--- src/rtl/stream_pkt_arbiter_pkg.sv ---
// Shared types and helpers for stream_pkt_arbiter: FSM state encoding and
// round-robin pointer increment that wraps at an arbitrary requester count.
package stream_arb_pkg;

    typedef enum logic {
        ARB_IDLE   = 1'b0,
        ARB_LOCKED = 1'b1
    } arb_state_e;

    // Pointer increment wraps at n-1, not at the next power of two.
    function automatic logic [31:0] rr_next(input logic [31:0] ptr, input logic [31:0] n);
        return (ptr + 32'd1 >= n) ? 32'd0 : ptr + 32'd1;
    endfunction

endpackage

--- src/rtl/stream_pkt_arbiter_rr_pick.sv ---
// Round-robin winner selection: first set request at or above ptr_i,
// wrapping from N_REQ-1 back to 0 (rotate, priority-encode, un-rotate).
module rr_pick #(
    parameter int unsigned N_REQ    = 4,
    parameter int unsigned ID_WIDTH = $clog2(N_REQ)
) (
    input  logic [N_REQ-1:0]    req_i,
    input  logic [ID_WIDTH-1:0] ptr_i,
    output logic                any_req_o,
    output logic [ID_WIDTH-1:0] idx_o
);

    always_comb begin
        logic [31:0] pos;
        pos       = '0;
        any_req_o = 1'b0;
        idx_o     = '0;
        for (int unsigned i = 0; i < N_REQ; i++) begin
            pos = 32'(ptr_i) + i;
            if (pos >= N_REQ) begin
                pos = pos - N_REQ;
            end
            if (!any_req_o && req_i[pos[ID_WIDTH-1:0]]) begin
                any_req_o = 1'b1;
                idx_o     = pos[ID_WIDTH-1:0];
            end
        end
    end

endmodule

--- src/rtl/stream_pkt_arbiter.sv ---
// Packet-level round-robin arbiter feeding one narrow stream consumer.
// Define STREAM_ARB_OUT_REG_EN to register m_* through a one-entry output stage.
module stream_pkt_arbiter
    import stream_arb_pkg::*;
#(
    parameter int unsigned T_DATA_WIDTH = 4,
    parameter int unsigned N_REQ        = 4,
    parameter int unsigned ID_WIDTH     = $clog2(N_REQ)
) (
    input  logic                                 clk,
    input  logic                                 rst_n,
    input  logic [N_REQ-1:0][T_DATA_WIDTH-1:0]   s_data_i,
    input  logic [N_REQ-1:0]                     s_last_i,
    input  logic [N_REQ-1:0]                     s_valid_i,
    output logic [N_REQ-1:0]                     s_ready_o,
    output logic [T_DATA_WIDTH-1:0]              m_data_o,
    output logic                                 m_last_o,
    output logic                                 m_valid_o,
    input  logic                                 m_ready_i,
    output logic [ID_WIDTH-1:0]                  m_id_o
);

    arb_state_e              state_q, state_d;
    logic [ID_WIDTH-1:0]     rr_ptr_q, rr_ptr_d;
    logic [ID_WIDTH-1:0]     grant_q, grant_d;
    logic                    any_req;
    logic [ID_WIDTH-1:0]     pick;
    logic                    grant_valid, grant_last, grant_ready, beat_hs;
    logic [T_DATA_WIDTH-1:0] grant_data;

    rr_pick #(
        .N_REQ    (N_REQ),
        .ID_WIDTH (ID_WIDTH)
    ) u_pick (
        .req_i     (s_valid_i),
        .ptr_i     (rr_ptr_q),
        .any_req_o (any_req),
        .idx_o     (pick)
    );

    assign grant_valid = s_valid_i[grant_q];
    assign grant_last  = s_last_i[grant_q];
    assign grant_data  = s_data_i[grant_q];
    assign beat_hs     = (state_q == ARB_LOCKED) && grant_valid && grant_ready;

    always_ff @(posedge clk or negedge rst_n) begin
        if (!rst_n) begin
            state_q  <= ARB_IDLE;
            rr_ptr_q <= '0;
            grant_q  <= '0;
        end else begin
            state_q  <= state_d;
            rr_ptr_q <= rr_ptr_d;
            grant_q  <= grant_d;
        end
    end

    always_comb begin
        state_d  = state_q;
        grant_d  = grant_q;
        rr_ptr_d = rr_ptr_q;
        case (state_q)
            ARB_IDLE: begin
                if (any_req) begin
                    grant_d = pick;
                    state_d = ARB_LOCKED;
                end
            end
            ARB_LOCKED: begin
                if (beat_hs && grant_last) begin
                    state_d  = ARB_IDLE;
                    rr_ptr_d = ID_WIDTH'(rr_next(32'(grant_q), 32'(N_REQ)));
                end
            end
            default: state_d = ARB_IDLE;
        endcase
    end

`ifdef STREAM_ARB_OUT_REG_EN
    logic                    out_valid_q;
    logic [T_DATA_WIDTH-1:0] out_data_q;
    logic                    out_last_q;
    logic [ID_WIDTH-1:0]     out_id_q;

    // The register accepts a new beat whenever it is empty or draining.
    assign grant_ready = !out_valid_q || m_ready_i;

    always_ff @(posedge clk or negedge rst_n) begin
        if (!rst_n) begin
            out_valid_q <= 1'b0;
            out_data_q  <= '0;
            out_last_q  <= 1'b0;
            out_id_q    <= '0;
        end else if (grant_ready) begin
            out_valid_q <= beat_hs;
            out_data_q  <= grant_data;
            out_last_q  <= grant_last;
            out_id_q    <= grant_q;
        end
    end

    always_comb begin
        s_ready_o = '0;
        if (state_q == ARB_LOCKED) begin
            s_ready_o[grant_q] = grant_ready;
        end
        m_valid_o = out_valid_q;
        m_data_o  = out_data_q;
        m_last_o  = out_last_q;
        m_id_o    = out_id_q;
    end
`else
    assign grant_ready = m_ready_i;

    always_comb begin
        s_ready_o = '0;
        m_valid_o = 1'b0;
        m_data_o  = '0;
        m_last_o  = 1'b0;
        m_id_o    = grant_q;
        if (state_q == ARB_LOCKED) begin
            s_ready_o[grant_q] = grant_ready;
            m_valid_o          = grant_valid;
            m_data_o           = grant_data;
            m_last_o           = grant_last;
        end
    end
`endif

endmodule

--- config.mk ---
export PLATFORM = ihp-sg13g2
export DESIGN_NAME = stream_pkt_arbiter
export DESIGN_NICKNAME = d
export VERILOG_FILES = /design/src/rtl/stream_pkt_arbiter_pkg.sv /design/src/rtl/stream_pkt_arbiter_rr_pick.sv /design/src/rtl/stream_pkt_arbiter.sv
export SDC_FILE = /design/constraint.sdc
export NUM_CORES = 1
export LEC_CHECK = 0
export BUFFER_PORTS_ARGS = -buffer_cell sg13g2_buf_2
export CAP_MARGIN = 20
export CORE_AREA = 25 25 88 91
export DETAILED_ROUTE_END_ITERATION = 8
export DIE_AREA = 0 0 113 116
export GPL_ROUTABILITY_DRIVEN = 0
export GPL_TIMING_DRIVEN = 0
export PLACE_DENSITY_LB_ADDON = 0.05
export SLEW_MARGIN = 15
export SYNTH_ARGS = -nofsm -noshare
export SYNTH_HDL_FRONTEND = slang
export SYNTH_SLANG_ARGS = --single-unit
--- constraint.sdc ---
create_clock -name clk -period 1 [get_ports clk]
set_input_delay 0.15 -clock clk [delete_from_list [all_inputs] [get_ports clk]]
set_output_delay 0.15 -clock clk [all_outputs]
set_load 0.03 [all_outputs]
# --- After elaboration in Yosys (flattened, before gate mapping) ---
# Index checks and enable logic that the tools add are counted.
op_classes:
  reduce_logical: 12
  n_addsub: 8
  n_bitwise: 2
  muxes: 36
  magnitude_cmp: 11
op_table:
  columns: ["cell", "n"]
  rows:
  - ["2-bit 2-to-1 mux", 9]
  - ["2-bit by 3-bit < comparator with 1-bit output (second input constant)", 5]
  - ["1-bit 2-to-1 mux", 15]
  - ["1-bit binary-select mux with 2-bit select", 6]
  - ["3-bit >= comparator (second input constant)", 4]
  - ["4-bit 2-to-1 mux", 3]
  - ["4-bit binary-select mux with 2-bit select", 1]
  - ["2-bit by 1-bit subtractor with 2-bit output (second input constant)", 4]
  - ["1-bit logical AND", 7]
  - ["2-bit by 1-bit adder with 3-bit output (second input constant)", 2]
  - ["2-bit by 2-bit adder with 3-bit output (second input constant)", 2]
  - ["4-bit AND", 1]
  - ["2-bit AND reduction", 2]
  - ["2-bit by 3-bit >= comparator with 1-bit output (second input constant)", 1]
  - ["1-bit logical NOT", 3]
  - ["1-bit demux with 2-bit select", 1]
  - ["2-bit by 1-bit >= comparator with 1-bit output (second input constant)", 1]
  - ["1-bit one-hot mux with 2 select lines", 1]
  - ["1-bit NOT", 1]
word_totals:
  output_inout_bits: 12
  reg_bits: 5
  wordCells: 72
  in_bits: 27

# --- Logic depth before layout (Yosys ltp) ---
# Gate-level depths: netlist of run 1.
depth:
  depth_word: 16
  depth_mapped: 5
  depth_no_buf: 4

# --- Cells and area by module ---
# Synthesis of run 1 repeated with hierarchy kept, for this count alone.
hier_totals:
  hier_cells: 57
  hier_area_um2: 943.5
by_module_without_submodules:
  columns: ["module", "n_inst", "cells_each", "area_each_um2", "seq_area_each_um2"]
  rows:
  - ["stream_pkt_arbiter", 1, 43, 807.4, 244.9]
  - ["rr_pick", 1, 14, 136.1, 0.0]

# --- Worst setup path before layout of run 1 ---
# OpenSTA, ideal clock, no wires.
synth_timing:
  kind: "reg2reg"
  start: "register grant_q[0] (netlist: m_id_o[0])"
  end: "register rr_ptr_q[1]"
  t_arrival_ns: 0.872
  path_stages_with_launch: 5
  path_buffers: 0
  setup_slack_ns: 0.006
  period_less_slack_ns: 0.994
  required_ns: 0.878
  setup_ns: 0.122
  cell_sequence: "dfrbpq_1 mux4_1 and2_1 nand2b_2 mux2_1"
synth_between:
  elab_chain_len: 6
  elab_cells_between_ends: 11
  classes_between: "1 x add/sub; 1 x order compare; 5 x mux; 4 x reduce/logical"
synth_rtl:
  columns: ["element", "line", "text"]
  rows:
  - ["start: declaration", "stream_pkt_arbiter.sv:25", "logic [ID_WIDTH-1:0] grant_q, grant_d;"]
  - ["start signal: assignment", "stream_pkt_arbiter.sv:54", "grant_q <= grant_d;"]
  - ["branches (longest 6 deep; another with 2-bit by 1-bit adder with 3-bit output)", null, null]
  - ["end signal: assignment", "stream_pkt_arbiter.sv:53", "rr_ptr_q <= rr_ptr_d;"]
  - ["end: declaration", "stream_pkt_arbiter.sv:24", "logic [ID_WIDTH-1:0] rr_ptr_q, rr_ptr_d;"]
# Several ways; the timed one is not identified. The select of a mux whose other input is x is not followed.
# A chain may end at the register's enable or synchronous reset.

# --- Worst setup path in the final report of run 1 ---
layout_timing:
  start: "register grant_q[0] (netlist: m_id_o[0])"
  end: "output m_data_o[1]"
layout_between:
  elab_chain_len: 3
layout_rtl:
  columns: ["element", "line", "text"]
  rows:
  - ["4-bit binary-select mux with 2-bit select", "stream_pkt_arbiter.sv:43", "assign grant_data = s_data_i[grant_q];"]
  - ["4-bit 2-to-1 mux (implied by the code)", "stream_pkt_arbiter.sv:43", null]
  - ["4-bit 2-to-1 mux", "stream_pkt_arbiter.sv:121", "if (state_q == ARB_LOCKED) begin"]
  - ["end: declaration", "stream_pkt_arbiter.sv:16", "output logic [T_DATA_WIDTH-1:0] m_data_o,"]
# Every way passes these cells. The select of a mux whose other input is x is not followed.

==> run summary, run 1 <==
The clock drives 5 sinks. The deepest clock path buffer count came out at 2. Using the TritonRoute via totals, the vias-per-cell ratio works out to 5.45. The core box area came out at 4010 um2. The data required time of the worst path came out at about 0.85 ns. The average instance area after synthesis came out at about 18 um2. The gate count of the mapped netlist came out at 51.

The endpoint identified for the worst register-to-register timing path is rr_ptr_q[1]$_DFFE_PN0P_. In this run the worst setup path begins at m_id_o[0]$_DFFE_PN0P_. Global routing used 3.48% of the available tracks across all layers.

The number of placement rows is 17. In this run the worst setup path terminates at m_data_o[1]. Summing every instance area after synthesis gives 914 um2. dfrbpq_1 takes more of the synthesized area than any other cell.

The footprint of the flip-flops and latches came out at 250 um2. The initial antenna violation count is 0. The via count of the first global-routing pass came to 615. The run finished, with violations left. After detailed routing, the wire length on Metal2 is 1940 um. The largest net degree at the start of global routing came out at 9.

The logic gate share of total power came out at between 70% and 80%. The total overflow left after global routing is 0. The maximum VDD drop is roughly 4.0 mV.

The top cell type by area accounts for 26.8% of the synthesized area. The cell-internal power is 1570 uW. The cell seen most often among critical-path stages is buf_16. The static power due to leakage came out at 0.165 uW.

The number of buffers inserted during clock tree synthesis is 3. The share of power burned in registers came out at 20.5%. After synthesis, the most frequently instantiated cells are and2_1 (7), mux4_1 (6), dfrbpq_1 (5).

The first global-routing pass estimated roughly 4700 um of wire. The number of max-slew violations in the final report is 0. The remaining antenna violation count after routing came out at 0. The number of remaining DRC errors is 0. Summing all placed instances gives a cell area of 1280 um2. Summed over all nets, wire length on Metal3 after detailed routing comes to 1350 um.

After the last flow step, the layout net total stands at 132. Counting the fill cells in the layout gives 250. The count of final setup violators came out at 7. The CTS tree is done.

After layout, the worst setup slack is -0.0451 ns. The number of hold-slack violations in the final timing report was 0. The final reports fail on setup timing. In this run the number of H-tree levels came out at 1. The synthesized net count came out at 78. The class of the most critical setup path is reg2out. The die outline height is 116 um. The finished cells cover 1650 um2. For this floorplan the total number of well-tap instances is 0. The repair_antennas step left the layout with diodes totalling 0. Summing over every cut layer, the via total after detailed routing is between 500 and 600. The die boundary width came out at 113 um. The switching power share of the total came out at 33.6%. The clock network fraction of total power came out at 4.8%. The number of detailed-routing iterations run before antenna repair is 4. The HPWL after detailed placement came out at around 2700 um.

The ratio of cells with drive above 1 in the final layout came out at 58.7%. The layout overhead on the synthesized area is 80.8%. At the later pin of the worst-skew pair, clock insertion delay measures 0.14 ns. The startpoint identified for the worst register-to-register timing path is m_id_o[0]$_DFFE_PN0P_. The path class of the tightest hold or removal check is in2async.

The biggest fanout along the worst timing path is 6. The number of violations reported at the end of detailed-routing iteration 0 came out at 29. The root cell of the clock tree is buf_2. The sequential area share after synthesis came out at 26.8%. The initial cell density of the core is 22.8%. The most used flip-flop cell after synthesis is dfrbpq_1. The routed design has 3290 um of wire.

The cell with the largest stage delay on the worst path is dfrbpq_2. By instance count, the leading cell after synthesis is and2_1. After synthesis, the cell types taking the most area are dfrbpq_1 (27%), mux4_1 (25%), and2_1 (6.9%).

The number of port buffers is 38. At the pin with the least slew margin, the transition time is roughly 0.21 ns. Dividing the detail-routed wire length by the instance count gives between 30 and 40 um. The clock transition at the registers of the reported paths is 0.04 ns. The maximum cell stage delay along the critical path came out at 0.21 ns.

The hold buffer count at cts is 0. Data arrives at the worst endpoint at 0.90 ns. The element type at the critical path start is a register. The number of max-fanout violations in the final report came out at 0. The tool flagged a number of max-cap violations equal to 0. The Metal4 layer wire length in the routed design came out at 0 um. The worst setup path is captured at an output port. Across the routed clock network, the largest skew measured is 0.00460 ns. The count of cells along the worst register-to-register path came out at 6.

The headroom to the max-slew limit came out at 91.6%. The count of yosys warnings during synthesis came out at 1. The ratio of total power to cell area is between 1000 and 1500 nW/um2. The upper clock frequency limit came out at 957 MHz. For this run, the share of the core covered by cells in the final layout is 41.2%.

The synthesized design contains 5 register bits. In this run the power spent charging and discharging nets is slightly below 800 uW. The part of the cycle the worst path needs came out at 105%.

The top-level port count came out at 39. The die area is 13100 um2. The count of distinct cell types in the synthesized netlist came out at 21. The minimum clock period came out at 1.05 ns. The setup TNS came out at -0.188 ns. The area of the multi-input gates came out at 604 um2.

The worst-case setup slack after placement is -0.226 ns. Setup repair after global routing could not meet its margin everywhere. The reg2reg setup slack came out at -0.02 ns. The signal on the critical path passes through buf_16, buf_16, mux4_1, and2_2, buf_8.
[metal layers]
layer	track usage [%]	share of wire, %
Metal2	9.39	59
Metal3	4.96	41
Metal4	0	0
Metal5	0	0
[registers in the layout, summed over array words and instances (netlist names)]
name / count
m_id_o: 2
rr_ptr_q: 2
state_q: 1
[placed cells by master, fill, tap and decap left out, drive strengths merged, types with 2 or more instances in the layout]
| cell | netlist | layout |
|---|---|---|
| a21oi | 3 | 3 |
| and2 | 7 | 7 |
| buf | 3 | 55 |
| dfrbpq | 5 | 5 |
| inv | 2 | 3 |
| mux2 | 3 | 3 |
| mux4 | 6 | 6 |
| nand2 | 4 | 4 |
| nand2b | 3 | 3 |
| nor2 | 3 | 3 |
| nor3 | 2 | 2 |
| o21ai | 4 | 4 |
[critical path, delay by kind of cell, from the launching register on]
kind	cells	cell delay, ns
buffers and inverters	3	0.23
DFF	1	0.21
muxes	1	0.21
and+or+nand+nor	1	0.10
[logic make-up after synthesis]
kind of cell | synth area share, %
simple gates | 21.2
buf+inv | 9.52
xor+xnor | 1.59
mux | 31.0
flops | 26.8
compound gates | 9.92
[power by group through the flow]
stage	logic (uW)	clock network, uW	registers, uW
floorplan	826	0	497
global placement	1160	0	485
detailed placement	1180	0	488
CTS	1610	118	473
global route	1870	133	494
finish	1770	115	485
[worst min-delay path by stage]
stage | from | endpoint
after detailed placement | rr_ptr_q[0]$_DFFE_PN0P_ | rr_ptr_q[0]$_DFFE_PN0P_
after CTS | rst_n | rr_ptr_q[1]$_DFFE_PN0P_
after global routing | rst_n | state_q$_DFF_PN0_
after floorplan | rst_n | m_id_o[0]$_DFFE_PN0P_
after global placement | rr_ptr_q[0]$_DFFE_PN0P_ | rr_ptr_q[0]$_DFFE_PN0P_
final | rst_n | state_q$_DFF_PN0_
[layout make-up]
class,count,share of cell area [%]
Inverter,2,0.768
Buffer,3,5.60
Sequential cell,5,15.1
Timing Repair Buffer,49,40.0
Multi-Input combinational cell,41,36.6
Clock buffer,3,1.65
Clock inverter,1,0.329
[stage by stage]
stage,hold WS [ns],std cells,total power [uW]
3_3_place_gp,0.364,89,1640
5_1_grt,0.207,104,2500
3_5_place_dp,0.360,92,1670
6_report,0.215,104,2370
4_1_cts,0.218,103,2200
2_1_floorplan,0.247,51,1320
[timing repair]
action	CTS	global route
pin swaps	4	2
endpoints found under the hold margin	0	0
endpoints found under the setup margin	13	13
resized for setup	27	11
setup buffers	7	1
(Power assumes the default switching activity.)
==> run 2, diff against run 1 <==
--- a/config.mk
+++ b/config.mk
@@ -13,6 +13,7 @@
 export GPL_ROUTABILITY_DRIVEN = 0
 export GPL_TIMING_DRIVEN = 0
 export PLACE_DENSITY_LB_ADDON = 0.05
+export SETUP_SLACK_MARGIN = 0.15
 export SLEW_MARGIN = 15
 export SYNTH_ARGS = -nofsm -noshare
 export SYNTH_HDL_FRONTEND = slang
==> run 2 against run 1 <==
- first-iteration DRC count fell by 31%
- combinational power rose by 11%
- routed wire length rose by 0.49%
- cell count grew 8.7%
- count of clock-buffer cells in the layout unchanged
- the flow still finishes with violations (setup timing)
==> run summary, run 2 (same netlist as run 1, synthesis figures left out) <==
The amount of wire on Metal3 after detailed routing is 1350 um (unchanged). The number of nets in the layout came to 141 (+6.8%). The final reports fail on setup timing.

The number of placement rows is 17 (unchanged). The number of placed instances with taps included is 92 (unchanged). The part of the cycle the worst path needs came out at 106% (+1.2 points). The global-route congestion overflow total is 0 (unchanged). The deepest clock path buffer count came to 2 (unchanged).

The setup TNS is -0.281 ns (-0.0938 ns). The number of buffers inserted during clock tree synthesis is 3 (unchanged). The net switching power figure was 822 uW (+3.5%). The top-level port count came out at 39 (unchanged).

The uppermost signal routing layer after detailed routing is Metal4. The number of detailed-routing iterations run before antenna repair is 4 (unchanged). Leaving out fill and tap cells, the most frequent cell in the layout is buf_2.

The largest net degree at the start of global routing came out at 9 (unchanged). The clock transition at the registers of the reported paths was 0.04 ns (about the same). The final routed wirelength across all metal layers came out at 3300 um (+0.49%). The worst setup path is captured at an output port.

Setup repair after global routing could not meet its margin everywhere. The biggest fanout along the worst timing path came out at 4 (-2). The number of port buffers is 38 (unchanged). The number of hold-slack violations in the final timing report was 0 (unchanged). The final standard cell area without fillers is 1810 um2 (+9.2%). The initial antenna violation count came out at 0 (unchanged). The aggregate global-route resource usage is 3.51% (+0.039 points). The number of max-slew violations in the final report is 0 (unchanged). The number of H-tree levels came out at 1 (unchanged).

The upper clock frequency limit came out at 946 MHz (-1.1%). The number of violations reported at the end of detailed-routing iteration 0 is 20 (-31%). The HPWL after detailed placement was 2620 um (-3.3%). The core box area is 4010 um2 (unchanged). The static power due to leakage is 0.155 uW (-5.5%).

The ratio of cells with drive above 1 in the final layout came to 60.2% (+1.5 points). The count of final setup violators is 8 (+1). The die boundary width was 113 um (unchanged). The share of the core filled with cells is 45.0% (+3.8 points). The flow ran to the end, but the final reports show violations. The inserted tap cell count is 0 (unchanged).

The initial cell density of the core is 22.8% (unchanged). The count of placed standard cells in the final layout, fillers left out came out at 113 (+8.7%). The total number of clock tree sinks is 5 (unchanged). The number of remaining DRC errors is 0 (unchanged). The number of max-fanout violations in the final report is 0 (unchanged). The headroom to the max-slew limit came out at 89.4% (-2.3 points).

The max capacitance violation total is 0 (unchanged). The number of diodes is 0 (unchanged). The cell-internal power came out at 1720 uW (+9.5%). The data required time of the worst path is 0.85 ns (about the same).

The area of placed instances is 1290 um2 (+0.85%). The routed length per placed instance came out at 29.2 um (-7.5%). The via count of the first global-routing pass was 619 (+0.65%). The routed length on Metal2 came to 1930 um (-0.46%). STA classifies the critical path startpoint as a register.

The layout overhead on the synthesized area is 97.4%. The die outline height is 116 um (unchanged). The root cell of the clock tree is buf_2.

The minimum clock period is 1.06 ns (+0.0116 ns). The die area is 13100 um2 (unchanged). The arrival time of data at the critical path endpoint came out at 0.91 ns (about the same). The smallest setup slack after layout came out at -0.0567 ns (-0.0116 ns). The worst clock skew on the final layout came out at 0.00112 ns (-0.00348 ns). The via-per-instance ratio is 5.34 (-2.1%). In the layout the commonest cells are buf_2 (35), buf_8 (14), buf_1 (10), mux4_1 (6). The worst hold path belongs to the class in2async. The slew at the pin closest to its max-slew limit came out at 0.267 ns (+0.0565 ns). TritonCTS built the clock tree. The clock insertion delay at the later pin of the skew report came out at 0.14 ns (about the same). The global-route wire length before repair is 4900 um (+3.8%). The maximum VDD drop came out at 6.63 mV (+64%). The clock network fraction of total power is 4.4% (-0.4 points). The logic gate share of total power was 76.9% (+2.2 points). The ratio of total power to cell area is 1410 nW/um2 (-1.6%).

The routed via count came out at 603 (+6.3%). The critical path is of the reg2out type. The switching power share of the total is 32.3% (-1.2 points).

The power after layout is 2540 uW (+7.5%). The share of power burned in registers is 18.7% (-1.8 points). The Metal4 layer wire length in the routed design is 25 um (+25 um). The remaining antenna violation count after routing is 0 (unchanged).
-- run 2: stage by stage --
stage               setup slack (ns)  hold WS (ns)
global placement              0.0835         0.352
floorplan                      0.101         0.247
global route                  -0.109         0.214
finish                       -0.0567         0.219
detailed placement            -0.206         0.350
CTS                          -0.0562         0.218
-- run 2: power groups by stage --
stage	clock network [uW]	logic (uW)	registers, uW
2_1_floorplan	0	840	505
3_3_place_gp	0	1180	485
3_5_place_dp	0	1200	489
4_1_cts	116	1740	467
5_1_grt	133	2090	481
6_report	112	1960	475
-- run 2: what timing repair did --
action,4_1_cts,5_1_grt
pin swaps,7,5
endpoints found under the setup margin,15,14
gates resized for setup,36,11
setup buffers,7,10
hold buffers,0,0
-- run 2: worst paths after layout --
check	start	endpoint	slack, ns	depth (start not counted)
worst max-delay path	m_id_o[0]$_DFFE_PN0P_	m_data_o[2]	-0.06	5
worst min-delay path	rst_n	m_id_o[0]$_DFFE_PN0P_	0.22	1
worst max register to register	m_id_o[0]$_DFFE_PN0P_	rr_ptr_q[1]$_DFFE_PN0P_	-0.04	6
worst min register to register	rr_ptr_q[0]$_DFFE_PN0P_	rr_ptr_q[0]$_DFFE_PN0P_	0.36	1
max in group asynchronous	rst_n	state_q$_DFF_PN0_	0.76	1
min in group clk	s_valid_i[3]	m_id_o[1]$_DFFE_PN0P_	0.23	3
-- run 2: critical path, stage by stage, from the launching register on --
cell and delay (ns):
dfrbpq_2 0.21, buf_16 0.09, buf_16 0.07, mux4_1 0.21
and2_2 0.10, buf_8 0.08
-- run 2: layout make-up --
| class | instances | area (um2) |
|---|---|---|
| Sequential cell | 5 | 249 |
| Timing Repair Buffer | 58 | 811 |
| Inverter | 2 | 16.3 |
| Buffer | 3 | 78.0 |
| Clock inverter | 1 | 5.44 |
| Multi-Input combinational cell | 41 | 619 |
| Clock buffer | 3 | 27.2 |
| Fill cell | 261 | 2200 |
-- run 2: per-layer routing --
| layer | vias to the layer above | global-route usage (%) |
|---|---|---|
| Metal3 | 6 | 5.01 |
| Metal5 | - | 0 |
| Metal4 | 0 | 0 |
| Metal2 | 276 | 9.49 |
| Metal1 | 321 | - |
==> run 3, diff against run 2 <==
--- a/config.mk
+++ b/config.mk
@@ -7,13 +7,12 @@
 export LEC_CHECK = 0
 export BUFFER_PORTS_ARGS = -buffer_cell sg13g2_buf_2
 export CAP_MARGIN = 20
-export CORE_AREA = 25 25 88 91
+export CORE_AREA = 35 35 98 101
 export DETAILED_ROUTE_END_ITERATION = 8
-export DIE_AREA = 0 0 113 116
+export DIE_AREA = 0 0 133 136
 export GPL_ROUTABILITY_DRIVEN = 0
 export GPL_TIMING_DRIVEN = 0
 export PLACE_DENSITY_LB_ADDON = 0.05
-export SETUP_SLACK_MARGIN = 0.15
 export SLEW_MARGIN = 15
 export SYNTH_ARGS = -nofsm -noshare
 export SYNTH_HDL_FRONTEND = slang
==> run 3 against run 2 <==
- the run still ends with setup timing unresolved
- die area up 38%
- routed wire length increased by 8.2%
- worst hold slack improved by 0.0014 ns
- cell count decreased by 8.8%
- sequential cell count unchanged
- register-to-register slack better by 0.06 ns
- sequential share of layout area grew 1.7 points
- utilization decreased by 2.4 points
- clock power is essentially flat
- maximum frequency up 0.95%
- non-clock buffer count down 10
- critical path type unchanged
==> run summary, run 3 (same netlist as run 1, synthesis figures left out) <==
The smallest setup slack after layout is -0.0468 ns (+0.00996 ns). The number of violations reported at the end of detailed-routing iteration 0 came out at 17 (-15%). The clock insertion delay at the later pin of the skew report came out at 0.14 ns (about the same). The top-level port count is 39 (unchanged). The core box area is 3800 um2 (-5.2%). The maximum VDD drop came out at 5.51 mV (-17%). The area of placed instances is 1280 um2 (-0.84%). The global-route congestion overflow total is 0 (unchanged). The reg2reg setup slack came out at 0.02 ns (+0.06 ns). The maximum cell stage delay along the critical path came out at 0.21 ns (about the same).

The endpoint identified for the worst register-to-register timing path is rr_ptr_q[1]$_DFFE_PN0P_. The final routed wirelength across all metal layers came out at 3570 um (+8.2%). The total number of clock tree sinks came out at 5 (unchanged).

In this design, the largest share of critical-path delay is due to buffers and inverters. The die boundary width is 133 um (+18%). The count of final setup violators is 5 (-3). The root cell of the clock tree is buf_2. The headroom to the max-slew limit came to 92.1% (+2.7 points). The biggest fanout along the worst timing path came to 6 (+2). The number of remaining DRC errors came out at 0 (unchanged). The initial antenna violation count is 0 (unchanged). The last element of the critical path is m_data_o[0].

The worst setup path is captured at an output port. The aggregate global-route resource usage came to 2.66% (-0.85 points). The arrival time of data at the critical path endpoint is 0.90 ns (about the same). The HPWL after detailed placement was 3090 um (+18%). The cell seen most often among critical-path stages is buf_16. The largest individual stage delay along the critical path comes from the cell dfrbpq_2. The number of nets in the layout came out at 131 (-7.1%).

The number of buffers inserted during clock tree synthesis is 3 (unchanged). The global-route wire length before repair was 4830 um (-1.5%). The path class of the lowest-slack min-delay path is in2reg.

The signal on the critical path passes through buf_16, buf_16, mux4_1, and2_1, buf_8. The minimum clock period came to 1.05 ns (-0.00996 ns). The number of max-fanout violations in the final report came out at 0 (unchanged). The number of port buffers is 38 (unchanged).

The die outline height came out at 136 um (+17%). The worst setup path is launched from a register. The worst hold slack across all endpoints is 0.221 ns (+0.00136 ns). The class of the most critical setup path is reg2out. The ratio of total power to cell area is 1420 nW/um2 (+0.72%). The number of max-slew violations in the final report was 0 (unchanged). The ratio of cells with drive above 1 in the final layout is 55.3% (-4.8 points).

The critical path starts at m_id_o[0]$_DFFE_PN0P_. The share of the core filled with cells came out at 42.7% (-2.4 points). The CTS tree is done. The buffers plus inverters on the worst setup path is 3 (unchanged). Setup repair after global routing could not meet its margin everywhere. The number of stages on the worst setup path came out at 5 (unchanged). The part of the cycle the worst path needs is 105% (-1.0 points). The upper clock frequency limit came out at 955 MHz (+0.95%). The via count of the first global-routing pass is 607 (-1.9%).

The startpoint identified for the worst register-to-register timing path is m_id_o[0]$_DFFE_PN0P_. The count of cells along the worst register-to-register path came out at 7 (+1). The number of diodes came out at 0 (unchanged). The via-per-instance ratio came out at 5.45 (+2.1%).

The number of hold-slack violations in the final timing report came out at 0 (unchanged). The routed length per placed instance came to 34.7 um (+19%). The number of placement rows is 16 (-1). The worst clock skew on the final layout was 0.00178 ns (+0.000660 ns).

The flow ran to the end, but the final reports show violations. The deepest clock path buffer count came out at 2 (unchanged). The static power due to leakage is 0.153 uW (-1.4%). The layout overhead on the synthesized area is 77.4%. The remaining antenna violation count after routing came out at 0 (unchanged). The checks that failed: setup timing. The worst-case setup slack after placement came out at -0.266 ns (-0.0602 ns). The number of detailed-routing iterations run before antenna repair was 4 (unchanged). The max capacitance violation total came out at 0 (unchanged). The final standard cell area without fillers is 1620 um2 (-10%). The commonest non-fill, non-tap cell in the layout is buf_2. The die area is 18100 um2 (+38%). The data required time of the worst path is 0.85 ns (about the same). The worst hold path begins at s_valid_i[3]. The clock transition at the registers of the reported paths is 0.04 ns (about the same). The routed via count is 561 (-7.0%). The number of H-tree levels came out at 1 (unchanged). The inserted tap cell count came to 0 (unchanged). The initial cell density of the core is 24.0% (+1.2 points).

The slew at the pin closest to its max-slew limit is 0.198 ns (-0.0684 ns). In the layout the commonest cells are buf_2 (35), buf_8 (11), mux4_1 (6), and2_1 (6). The largest net degree at the start of global routing came out at 9 (unchanged).
[run 3: how the worst min path moves through the flow]
stage | endpoint | slack [ns] | cells past startpoint
floorplan | m_id_o[0]$_DFFE_PN0P_ | 0.25 | 0
global placement | rr_ptr_q[0]$_DFFE_PN0P_ | 0.35 | 1
detailed placement | rr_ptr_q[0]$_DFFE_PN0P_ | 0.34 | 1
CTS | m_id_o[1]$_DFFE_PN0P_ | 0.22 | 3
global route | m_id_o[1]$_DFFE_PN0P_ | 0.21 | 3
finish | m_id_o[1]$_DFFE_PN0P_ | 0.22 | 3
[run 3: routing by layer]
metal	part of all wire, %	GRT usage (%)	up-vias	wire, um
Metal4	1.4	0	0	49
Metal3	45	4.59	4	1610
Metal5	0	0	-	0
Metal2	54	6.24	257	1910
Metal1	-	-	300	-
[run 3: layout make-up]
class	instances	area (um2)
multi-input cells	41	599
flip-flops and latches	5	250
inverters	2	10.9
repair buffers	48	651
fillers	234	2180
plain buffers	3	78.0
clock buffers	3	27.2
clock inverters	1	5.44
[run 3: timing repair]
action                     in CTS  in global routing
pin swaps                       2                  6
setup endpoints to repair      13                 12
hold buffers                    0                  0
setup buffers                   6                  1
resized for setup              24                 11
[run 3: power breakdown]
| group | internal, uW | total [uW] | switching, uW |
|---|---|---|---|
| logic | 1060 | 1720 | 652 |
| clock network | 61.8 | 114 | 51.9 |
| registers | 410 | 472 | 61.9 |
[run 3: metrics by stage]
step / std cells / TNS (ns) / total power, uW
floorplan: 51 / 0 / 1320
global placement: 89 / 0 / 1650
detailed placement: 92 / -1.57 / 1680
CTS: 102 / -0.284 / 2180
global route: 103 / -0.629 / 2440
finish: 103 / -0.202 / 2300
[run 3: worst min-delay path, stage by stage]
cell     delay (ns)
buf_2          0.07
a21oi_1        0.05
o21ai_1        0.06
